--- src/rtl/serial_addsub_n.sv ---
// Digit-serial two's-complement adder/subtractor, LSB digit first.
// Define SERIAL_ADDSUB_ZFLAG_EN to add the per-word zero flag output.
module serial_addsub_n #(
  parameter int DIGIT_W     = 1,
  parameter int WORD_DIGITS = 8
) (
  input  logic               clk,
  input  logic               reset,
  input  logic               in_valid,
  input  logic               sof,
  input  logic               sub,
  input  logic [DIGIT_W-1:0] a,
  input  logic [DIGIT_W-1:0] b,
  output logic [DIGIT_W-1:0] q,
  output logic               q_valid,
  output logic               eow,
  output logic               cout,
  output logic               ovf,
`ifdef SERIAL_ADDSUB_ZFLAG_EN
  output logic               zero,
`endif
  output logic               state
);

  localparam int CW = (WORD_DIGITS > 1) ? $clog2(WORD_DIGITS) : 1;
  localparam logic [CW-1:0] LAST = CW'(WORD_DIGITS - 1);

  logic [CW-1:0]      r_cnt;
  logic               r_mode;
  logic               r_state;
  logic [DIGIT_W-1:0] r_q;
  logic               r_qv;
  logic               r_eow;
  logic               r_cout;
  logic               r_ovf;

  logic               w_d0;
  logic               w_m;
  logic               w_cin;
  logic               w_last;
  logic               w_cmsb;
  logic [DIGIT_W-1:0] w_beff;
  logic [DIGIT_W:0]   w_sum;
  logic [CW-1:0]      w_cnt_nx;

  always_comb begin
    w_d0   = in_valid & (sof | (r_cnt == '0));
    w_m    = w_d0 ? sub : r_mode;
    w_beff = w_m ? ~b : b;
    w_cin  = w_d0 ? w_m : r_state;
    w_sum  = {1'b0, a} + {1'b0, w_beff}
           + {{DIGIT_W{1'b0}}, w_cin};
    // A forced digit 0 is last only for one-digit words
    w_last = w_d0 ? (WORD_DIGITS == 1)
                  : (r_cnt == LAST);
    w_cmsb = a[DIGIT_W-1] ^ w_beff[DIGIT_W-1]
           ^ w_sum[DIGIT_W-1];
    if (w_last)
      w_cnt_nx = '0;
    else if (w_d0)
      w_cnt_nx = CW'(1);
    else
      w_cnt_nx = r_cnt + CW'(1);
  end

  always_ff @(posedge clk) begin
    if (reset) begin
      r_cnt   <= '0;
      r_mode  <= 1'b0;
      r_state <= 1'b0;
      r_q     <= '0;
      r_qv    <= 1'b0;
      r_eow   <= 1'b0;
      r_cout  <= 1'b0;
      r_ovf   <= 1'b0;
    end else if (in_valid) begin
      r_cnt   <= w_cnt_nx;
      r_state <= w_sum[DIGIT_W];
      r_q     <= w_sum[DIGIT_W-1:0];
      r_qv    <= 1'b1;
      r_eow   <= w_last;
      if (w_d0)
        r_mode <= sub;
      if (w_last) begin
        r_cout <= w_sum[DIGIT_W];
        r_ovf  <= w_cmsb ^ w_sum[DIGIT_W];
      end
    end else begin
      r_qv  <= 1'b0;
      r_eow <= 1'b0;
    end
  end

`ifdef SERIAL_ADDSUB_ZFLAG_EN
  logic r_zacc;
  logic r_zero;
  logic w_zacc_nx;

  always_comb begin
    w_zacc_nx = (w_sum[DIGIT_W-1:0] == '0)
              & (w_d0 | r_zacc);
  end

  always_ff @(posedge clk) begin
    if (reset) begin
      r_zacc <= 1'b1;
      r_zero <= 1'b1;
    end else if (in_valid) begin
      r_zacc <= w_zacc_nx;
      if (w_last)
        r_zero <= w_zacc_nx;
    end
  end

  assign zero = r_zero;
`endif

  assign q       = r_q;
  assign q_valid = r_qv;
  assign eow     = r_eow;
  assign cout    = r_cout;
  assign ovf     = r_ovf;
  assign state   = r_state;

endmodule

--- config.mk ---
export PLATFORM = asap7
export DESIGN_NAME = serial_addsub_n
export DESIGN_NICKNAME = d
export VERILOG_FILES = /design/src/rtl/serial_addsub_n.sv
export SDC_FILE = /design/constraint.sdc
export NUM_CORES = 1
export LEC_CHECK = 0
export BUFFER_PORTS_ARGS = -buffer_cell BUFx3_ASAP7_75t_R
export CAP_MARGIN = 20
export CELL_PAD_IN_SITES_DETAIL_PLACEMENT = 0
export CELL_PAD_IN_SITES_GLOBAL_PLACEMENT = 1
export CORE_MARGIN = 1.2
export CORE_UTILIZATION = 39
export CORNER = BC
export CTS_BUF_LIST = BUFx16f_ASAP7_75t_R
export DETAILED_ROUTE_END_ITERATION = 10
export GPL_TIMING_DRIVEN = 0
export PLACE_DENSITY_LB_ADDON = 0.15
export SETUP_SLACK_MARGIN = 20.0
export SYNTH_ARGS = -nofsm -noshare
export SYNTH_HDL_FRONTEND = slang
export SYNTH_SLANG_ARGS = --single-unit
--- constraint.sdc ---
# times in ps, capacitances in fF
create_clock -name clk -period 305 [get_ports clk]
set_input_delay 61 -clock clk [delete_from_list [all_inputs] [get_ports clk]]
set_output_delay 61 -clock clk [all_outputs]
set_load 0.5 [all_outputs]
==> results.md, run 1 <==
- Sw Pwr: 36.4 µW
- Int Pwr: 154 µW
- Placed insts: 97
- WL M3: 48 µm
- Worst setup EP type: flip-flop
- Slowest-stage cell, CP: DFFHQNx1
- Count of final max-slew check failures: 0
- Worst Setup SP: r_cnt[2]
- Critical path class: flip-flop to flip-flop
- FMAX: around 4.0 GHz
- Worst Skew: 0.946 ps
- Total CTS buffers: 3
- RSZ-0062 raised after global routing: no
- Die Y-Extent: around 6.7 µm
- FILL cells: between 100 and 150
- Peak supply drop: around 0.0062 V
- CTS resizes: 0
- Hold_buf cts: 0
- Die width: roughly 6.7 µm
- Drc violations: 0
- Crit path DAT: around 270 ps
- Post-synthesis sequential area ratio: about 40%
- First-pass GRT wire length: between 150 and 200 µm
- Gpl congestion: approximately 0.46
- Port Buffers: 11
- Syn Nets: 64
- Power per cell area: between 15,000 and 20,000 mW/mm²
- Vias in the first global route: 480
- Final Non-Filler Cells: 100
- Clock Tree Root: BUFx16f
- Worst slew pin tran: 44.7 ps
- Layout area overhead: 39.2%
- DRT Wirelength: about 110 µm
- Critical Path Fanout Max: 8
- First-pass DRT Iterations: 2
- Number of setup buffers added after CTS: 0
- H-tree levels: 1
- Via count: about 470
- CTS clk-pin slew, worst paths: between 5 and 6 ps
- GRT Util Overall: under 10%
- Initial Util: 41.9%
- Initial drt markers: 4
- Layout Utilization: 58.3%
- Crit-path max cell delay: between 30 and 40 ps
- Die area: 44.6 µm²
- Final setup viols: 0
- Startpoint Class: flip-flop
- Netlist cell types: 20
- DP Wirelength: about 87 µm
- Mapped Area: about 7 µm²
- Sw Share: 19.1%
- Post-route cell area: 9.94 µm²
- Setup TNS: 0 ps
- Worst hold margin: 43.4 ps
- Pwr Total: between 150 and 200 µW
- Routed Antenna Nets: 0
- Outcome: completed
- Layout cell share with drive strength beyond 1: 41.4%
- Clock tree buffer depth: 2
- Slew HR: 86.0%
- DR vias/cell: between 4 and 5
- Worst skew pair latency: 27 ps
- Pin count of the biggest net entering global routing: 11
- Place WS: approximately 49 ps
- Synth warn: 1
- CTS tree: done
- Placement Cell Area: ~9.0 µm²
- CP cell instances: BUFx3 -> AND3x1 -> OA211x2 -> AO21x1 -> XNOR2x2 -> FAx1 -> INVx1 -> OR3x1 -> AO21x1 -> OA211x2
- M2 WL: about 42 µm
- HP Start: reset
- Tcrit/Tclk final: 81.7%
- Syn Inst Count: 56
- DR WL M4: approximately 14 µm
- Reg2reg start: r_cnt[2]
- Mean routed wirelength per cell: 1.10 µm
- Nets@finish: 80
- Ant. Diodes: 0
- Hold crit path type: input pin to flip-flop
- Max-cap violation count: 0
- CTS Sinks: 10
- FP Rows: 15
- Worst Slack Setup Final: approximately 56 ps
- Clock share of power: slightly below 60%
- Syn Area/Cell: around 0.13 µm²
- Grt ovf: 0
- Seq pwr share: between 20% and 30%
- Final hold vios: 0
- Static leakage: around 6.4 nW
- Synth Register Bits: 10
- Combinational fraction of design power: between 10% and 20%
- Crit path required time: between 300 and 400 ps
- Core ar.: 17.1 µm²
- Max layer used: M5
- Io pins: 13
- Final min period: around 250 ps
[worst max-delay path: cells and delay by family (launching register included)]
kind | cells | cell delay [ps]
AOI/OAI and AO/OA | 4 | 78
adders and majority gates | 1 | 25
xor gates and xnor gates | 1 | 28
buffers and inverters | 2 | 32
and+or+nand+nor | 2 | 44
DFF | 1 | 35
[synthesized netlist by cell type]
library cell,number,share of area (%)
AND2x2,1,1.2
AND3x1,1,1.2
AND4x1,1,1.4
AO21x1,2,2.4
AOI211x1,1,2.4
AOI21x1,1,1.6
BUFx3,2,2.4
BUFx6f,1,2.0
DFFHQNx1,10,41
FAx1,1,2.9
INVx1,12,7.3
INVx5,1,1.4
NAND2x1,2,2.4
NOR2x1,3,3.7
OA211x2,7,11
OAI21x1,2,3.3
OR3x1,5,6.1
OR3x4,1,1.8
OR4x2,1,1.6
XNOR2x2,1,2.2
[cell type report]
| type | instances | area [µm²] | area share, % |
|---|---|---|---|
| Multi-Input combinational cell | 30 | 3.28 | 33.0 |
| Sequential cell | 10 | 2.92 | 29.3 |
| Clock buffer | 3 | 0.962 | 9.68 |
| Timing Repair Buffer | 11 | 0.962 | 9.68 |
| Tap cell | 30 | 0.875 | 8.80 |
| Inverter | 13 | 0.627 | 6.30 |
| Buffer | 3 | 0.321 | 3.23 |
[registers in the layout, indices dropped and copies added, names as in the netlist]
name     flops
r_cnt        3
cout         1
eow          1
ovf          1
q            1
q_valid      1
r_mode       1
state        1
[worst paths after layout]
check | end | slack [ps] | cells after the start
worst max register to register | ovf | 56 | 10
worst min-delay path | r_cnt[2] | 43 | 2
worst max-delay path | ovf | 56 | 10
worst min register to register | r_mode | 46 | 2
[power groups by stage]
| stage | clock network [mW] | registers [mW] | logic, mW |
|---|---|---|---|
| 6_report | 0.113 | 0.0544 | 0.0228 |
| 5_1_grt | 0.116 | 0.0545 | 0.0241 |
| 4_1_cts | 0.114 | 0.0544 | 0.0229 |
| 3_5_place_dp | 0 | 0.0552 | 0.0228 |
| 3_3_place_gp | 0 | 0.0552 | 0.0227 |
| 2_1_floorplan | 0 | 0.0551 | 0.0169 |
[routing by layer]
layer,GRT usage (%),up-vias
M7,0,-
M6,0,0
M5,1.90,0
M4,2.52,10
M3,6.21,25
M2,7.55,226
M1,-,210
[placed cells by master (no fill, tap or decap)]
| cell | netlist | layout |
|---|---|---|
| OA211x2 | 7 | 7 |
| AOI21x1 | 1 | 1 |
| OR3x4 | 1 | 1 |
| AND4x1 | 1 | 1 |
| NAND2x1 | 2 | 2 |
| INVx5 | 1 | 1 |
| AOI211x1 | 1 | 1 |
| DFFHQNx1 | 10 | 10 |
| OAI21x1 | 2 | 2 |
| FAx1 | 1 | 1 |
| BUFx6f | 1 | 1 |
| OR4x2 | 1 | 1 |
| XNOR2x2 | 1 | 1 |
| INVx1 | 12 | 12 |
| OR3x1 | 5 | 5 |
| BUFx16f | 0 | 3 |
| AND3x1 | 1 | 1 |
| AND2x2 | 1 | 1 |
| NOR2x1 | 3 | 3 |
| BUFx3 | 2 | 13 |
| AO21x1 | 2 | 2 |
[kinds of logic (layout without fill, tap and decap cells)]
group                      Yosys count  count (layout)  synth area share [%]
buffers and inverters               16              30                  13.3
and+or+nand+nor                     15              15                  19.6
AOI/OAI and AO/OA                   13              13                  21.2
DFF                                 10              10                  40.8
adders and majority gates            1               1                  2.86
xor gates and xnor gates             1               1                  2.24
(Power assumes the default switching activity.)
==> run 2: changes to the inputs <==
--- a/config.mk
+++ b/config.mk
@@ -5,12 +5,13 @@
 export SDC_FILE = /design/constraint.sdc
 export NUM_CORES = 1
 export LEC_CHECK = 0
+export ABC_AREA = 1
 export BUFFER_PORTS_ARGS = -buffer_cell BUFx3_ASAP7_75t_R
 export CAP_MARGIN = 20
 export CELL_PAD_IN_SITES_DETAIL_PLACEMENT = 0
 export CELL_PAD_IN_SITES_GLOBAL_PLACEMENT = 1
 export CORE_MARGIN = 1.2
-export CORE_UTILIZATION = 39
+export CORE_UTILIZATION = 37
 export CORNER = BC
 export CTS_BUF_LIST = BUFx16f_ASAP7_75t_R
 export DETAILED_ROUTE_END_ITERATION = 10
==> constraint.sdc (replaced) <==
# times in ps, capacitances in fF
create_clock -name clk -period 220 [get_ports clk]
set_input_delay 44 -clock clk [delete_from_list [all_inputs] [get_ports clk]]
set_output_delay 44 -clock clk [all_outputs]
set_load 0.5 [all_outputs]
==> run 2 against run 1 <==
Effect of this change:
- power increased by 46%
- wire length increased by 17%
- cell area increased by 20%
- hold slack got worse by 16 ps
- setup slack got worse by 45 ps
- clock skew increased by 0.12 ps
- sequential share of layout area decreased by 4.8 points
==> results.md, run 2 <==
- Placed insts: approximately 100
- Slew HR: 89.3%
- Most common cell after layout, fill and taps aside: BUFx3
- Pwr Total: 278 µW
- Clock Tree Root: BUFx16f
- FILL cells: between 100 and 150
- Peak supply drop: approximately 0.0068 V
- Initial drt markers: 4
- GRT Util Overall: around 3.8%
- Top delay family on crit path: buffers and inverters
- Hold Path Depth: 2
- HP Start: in_valid
- Post-route cell area: between 10 and 15 µm²
- Port Buffers: 10
- Clock tree buffer depth: 2
- Worst slew pin tran: around 34 ps
- Gpl congestion: 0.458
- Worst reg2reg setup slack: between 10 and 15 ps
- WP buf/inv: 3
- Synth top cells by count: 10 x DFFHQNx1, 10 x INVx1, 6 x NOR2x1, 5 x AOI21x1, 5 x OA21x2
- Vias in the first global route: between 500 and 600
- Worst hold margin: 27.1 ps
- Worst Slack Setup Final: roughly 11 ps
- Top cells by area, synth: DFFHQNx1 36%, AOI21x1 7.2%, NOR2x1 6.5%
- First-pass GRT wire length: ~230 µm
- Outcome: completed
- Ant. Diodes: 0
- Reg with most FFs: r_cnt
- Mapped Area: just over 8 µm²
- Final min period: 209 ps
- Initial Util: 40.7%
- CTS Sinks: 10
- Crit path required time: 235 ps
- Core ar.: 19.8 µm²
- Synth warn: 1
- Synth Register Bits: 10
- CTS clk-pin slew, worst paths: about 6.3 ps
- Mean routed wirelength per cell: about 1.1 µm
- Worst Skew: 1.07 ps
- Critical path class: flip-flop to flip-flop
- Number of cells on the worst reg-to-reg path: 11
- Routed Antenna Nets: 0
- Syn Nets: slightly below 70
- CTS tree: done
- Startpoint Class: flip-flop
- Post-synth top flop: DFFHQNx1
- Die width: 7.07 µm
- Netlist cell types: 22
- Final setup viols: 0
- FMAX: ~4.8 GHz
- Tcrit/Tclk final: about 95%
- Layout area overhead: 47.7%
- Total CTS buffers: 3
- Post-synth top area share: between 30% and 40%
- Die area: between 50 and 60 µm²
- Hold crit path type: input pin to flip-flop
- Async set-or-reset flop fraction in the synthesized netlist: 0%
- First-pass DRT Iterations: 2
- H-tree levels: 1
- Final hold vios: 0
- Io pins: 13
- WHS Endpoint: q
- Most used cells in the layout excluding fill and tap cells: 21 x BUFx3, 11 x INVx1, 9 x DFFHQNx1
- Via count: approximately 520
- FP Rows: 16
- Reg2reg start: r_cnt[0]
- Crit path DAT: roughly 220 ps
- Power per cell area: between 20,000 and 25,000 mW/mm²
- Final Non-Filler Cells: ~120
- Placement Cell Area: a little under 10 µm²
- CP cell instances: BUFx3 -> AND2x4 -> AOI21x1 -> NOR2x1 -> OA21x2 -> XNOR2x2 -> FAx1 -> INVx1 -> NOR2x1 -> BUFx3 -> AOI211x1
- Drc violations: 0
- Layout cell share with drive strength beyond 1: about 51%
- Count of final max-slew check failures: 0
- Worst setup EP type: flip-flop
- DRT Wirelength: 129 µm
- Slowest-stage cell, CP: DFFHQNx1
- Post-synthesis sequential area ratio: 36.1%
- Place WS: -11.1 ps
- Nets@finish: between 90 and 100
- RSZ-0062 raised after global routing: yes
- Pin count of the biggest net entering global routing: 8
- Crit-path max cell delay: roughly 36 ps
- DR vias/cell: ~4.4
- DP Wirelength: roughly 100 µm
- Syn Area/Cell: approximately 0.13 µm²
- Syn Inst Count: 61
- Hold_buf cts: 0
- Critical Path Fanout Max: 2
- Grt ovf: 0
- Max FFs per register: 3
- Die Y-Extent: ~7.1 µm
- Max-cap violation count: 0
- Static leakage: ~8 nW
- FF-to-FF End: cout
- Yosys top cell by area: DFFHQNx1
- Worst skew pair latency: approximately 27 ps
==> run 2: area by class of cell <==
cell class / instances / area [µm²] / share of cell area (%)
timing repair buffer: 21 / 1.84 / 15.4
clock inverter: 1 / 0.0437 / 0.367
sequential: 10 / 2.93 / 24.6
inverter: 13 / 0.642 / 5.38
clock buffer: 3 / 0.962 / 8.07
multi-input combinational: 36 / 4.36 / 36.6
tap: 32 / 0.933 / 7.82
buffer: 2 / 0.219 / 1.83
==> run 2: stage by stage <==
step,util [%],setup TNS [ps]
floorplan,-,0
global placement,49.9,-12.4
detailed placement,49.9,-11.1
CTS,58.5,0
global route,60.1,0
finish,60.1,0
==> run 2: power by group <==
part | internal [mW] | total (mW) | switching (mW)
Combinational | 0.0235 | 0.0439 | 0.0204
Sequential | 0.0734 | 0.0749 | 0.00153
Clock | 0.125 | 0.160 | 0.0348
Total | 0.222 | 0.278 | 0.0567
==> run 2: cells by family (layout without fill, tap and decap cells) <==
family,after synthesis,count (layout),share of synthesized area [%]
AO/OA/AOI/OAI,14,14,19.7
XOR/XNOR,3,3,5.96
adder cells (fa/ha/maj),1,1,2.53
buffers and inverters,15,40,10.6
flip-flops,10,10,36.1
AND/OR/NAND/NOR,18,18,25.1
==> run 2: how the worst max path moves through the flow <==
stage,startpoint,end,slack [ps],cells after the start
final,r_cnt[0],cout,11,11
after floorplan,r_cnt[1],ovf,4,10
after CTS,r_cnt[1],cout,5,10
after global routing,r_cnt[0],cout,2,11
after detailed placement,sof,ovf,-11,11
after global placement,sof,ovf,-12,11
==> run 2: layer usage <==
layer  vias up  GRT usage, %  wire length (µm)
M4          10          2.08                10
M1         234             -                 -
M6           0             0                 0
M5           0          2.48                 8
M7           -             0                 0
M3          16          6.39                55
M2         261          7.95                54
==> run 2: timing repair <==
| item | CTS | global route |
|---|---|---|
| endpoints found under the setup margin | 4 | 4 |
| pin swaps | 5 | 7 |
| resized for setup | 0 | 1 |
| setup buffers | 8 | 3 |
==> run 3: changes to the inputs <==
--- a/config.mk
+++ b/config.mk
@@ -17,6 +17,7 @@
 export DETAILED_ROUTE_END_ITERATION = 10
 export GPL_TIMING_DRIVEN = 0
 export PLACE_DENSITY_LB_ADDON = 0.15
+export REMOVE_ABC_BUFFERS = 1
 export SETUP_SLACK_MARGIN = 20.0
 export SYNTH_ARGS = -nofsm -noshare
 export SYNTH_HDL_FRONTEND = slang
==> run 3 against run 2 <==
Effect of this change:
- clock-buffer cell count stayed put
- critical path type unchanged
- die area stayed put
- largest power group unchanged
- cell area is 2.0% lower
- critical endpoint is now ovf
==> results.md, run 3 (synthesized netlist as in run 2, its figures left out) <==
- Drc violations: 0
- Sequential cell area: ~2.9 µm²
- Ant. Diodes: 0
- Worst reg2reg setup slack: 18 ps
- Total CTS buffers: 3
- CTS clk-pin slew, worst paths: about 6.0 ps
- Place WS: -12.6 ps
- Grt ovf: 0
- Gpl congestion: approximately 0.46
- Max-cap violation count: 0
- Initial drt markers: 1
- M2 WL: between 40 and 50 µm
- Most used cells in the layout excluding fill and tap cells: 22 x BUFx3, 10 x INVx1, 9 x DFFHQNx1
- Final min period: 202 ps
- Worst setup EP type: flip-flop
- Most used cell, CP: AOI21x1
- Clock Tree Root: BUFx16f
- FILL cells: between 100 and 150
- Placed insts: 103
- Slowest-stage cell, CP: DFFHQNx2
- Core ar.: between 15 and 20 µm²
- Most common cell after layout, fill and taps aside: BUFx3
- First-pass GRT wire length: roughly 230 µm
- Critical path class: flip-flop to flip-flop
- M2 global-route usage: approximately 6.5%
- Die area: about 50 µm²
- Startpoint Class: flip-flop
- Crit path required time: approximately 240 ps
- GRT Max-Usage Layer: M3
- Nets@finish: 94
- Routed Antenna Nets: 0
- Vias in the first global route: ~540
- Die Y-Extent: ~7 µm
- FP Rows: 16
- Tcrit/Tclk final: 92.0%
- DR vias/cell: 4.75
- Final Non-Filler Cells: about 120
- M3 Usage GRT: 7.85%
- Peak supply drop: roughly 0.0076 V
- Outcome: completed
- Final setup viols: 0
- Slew HR: 89.0%
- Hold crit path type: input pin to flip-flop
- Layout area overhead: 44.8%
- CTS tree: done
- WL M3: between 70 and 80 µm
- Reg with most FFs: r_cnt
- Clock tree buffer depth: 2
- Worst skew pair latency: roughly 27 ps
- FMAX: roughly 4.9 GHz
- Port Buffers: 12
- First-pass DRT Iterations: 2
- Final hold vios: 0
- Power per cell area: approximately 23,000 mW/mm²
- DRT Wirelength: 137 µm
- Crit path DAT: about 220 ps
- Layout cell share with drive strength beyond 1: about half
- Crit-path max cell delay: around 44 ps
- Count of final max-slew check failures: 0
- Mean routed wirelength per cell: 1.18 µm
- GR Util M4: 2.25%
- Via count: between 500 and 600
- Hold_buf cts: 0
- Max FFs per register: 3
- Worst Skew: 0.715 ps
- CP cell instances: NAND2x1 -> OAI21x1 -> NAND3x1 -> OA21x2 -> XNOR2x2 -> FAx1 -> INVx1 -> NOR2x1 -> AOI21x1 -> AOI21x1
- Critical Path Fanout Max: 3
- DR WL M4: 14 µm
- Initial Util: just over 40%
- GRT Util Overall: ~3.8%
- H-tree levels: 1
- Pin count of the biggest net entering global routing: 8
- CTS Sinks: 10
- DP Wirelength: between 100 and 150 µm
- Io pins: 13
- RSZ-0062 raised after global routing: yes
- Worst slew pin tran: ~35 ps
- Worst Slack Setup Final: around 18 ps
- Multi-input gate area in the final layout: ~4.3 µm²
- Die width: around 7.1 µm
- Static leakage: slightly below 8 nW
[run 3: area by class of cell]
class | instances | share of cell area (%)
repair buffers | 22 | 16.5
multi-input cells | 36 | 36.8
well taps | 32 | 7.98
clock buffers | 3 | 8.23
inverters | 13 | 5.49
flip-flops and latches | 10 | 25.1
[run 3: stage by stage]
step	hold WS, ps	power, mW	instance area, µm²	TNS, ps	utilization [%]
after global placement	40.4	0.111	9.84	-12.3	49.6
after floorplan	38.7	0.100	7.86	0	-
after detailed placement	40.4	0.111	9.84	-13.7	49.6
final	29.7	0.275	11.7	0	59.0
after CTS	29.1	0.274	11.4	0	57.6
after global routing	30.1	0.281	11.7	0	59.0
[run 3: critical path: cells and delay by family, from the launching register on]
family	cells	cell delay (ps)
xor+xnor	1	26
simple gates	3	38
flops	1	44
fa+ha+maj	1	19
buf+inv	1	13
compound gates	4	49
[run 3: report_power, final]
part           leakage, nW  internal [mW]  switching [mW]  total, mW
clock network        0.978          0.124          0.0335      0.157
logic                 5.09         0.0222          0.0200     0.0422
registers             1.67         0.0734         0.00171     0.0751
[run 3: timing repair]
action / in CTS / in global routing
pin swaps: 7 / 5
endpoints found under the setup margin: 4 / 4
setup buffers: 7 / 3
gates resized for setup: 1 / 0
[run 3: path summary, 6_finish.rpt]
kind / from / end / depth (start not counted)
max reg2reg: r_cnt[1] / ovf / 10
min reg2reg: cout / cout / 1
min: reset / ovf / 2
max: r_cnt[1] / ovf / 10
[run 3: routing by layer]
metal,part of all wire (%),vias to the layer above
M7,0,-
M5,2.2,0
M2,34,290
M1,-,230
M3,53,23
M6,0,0
M4,10,8
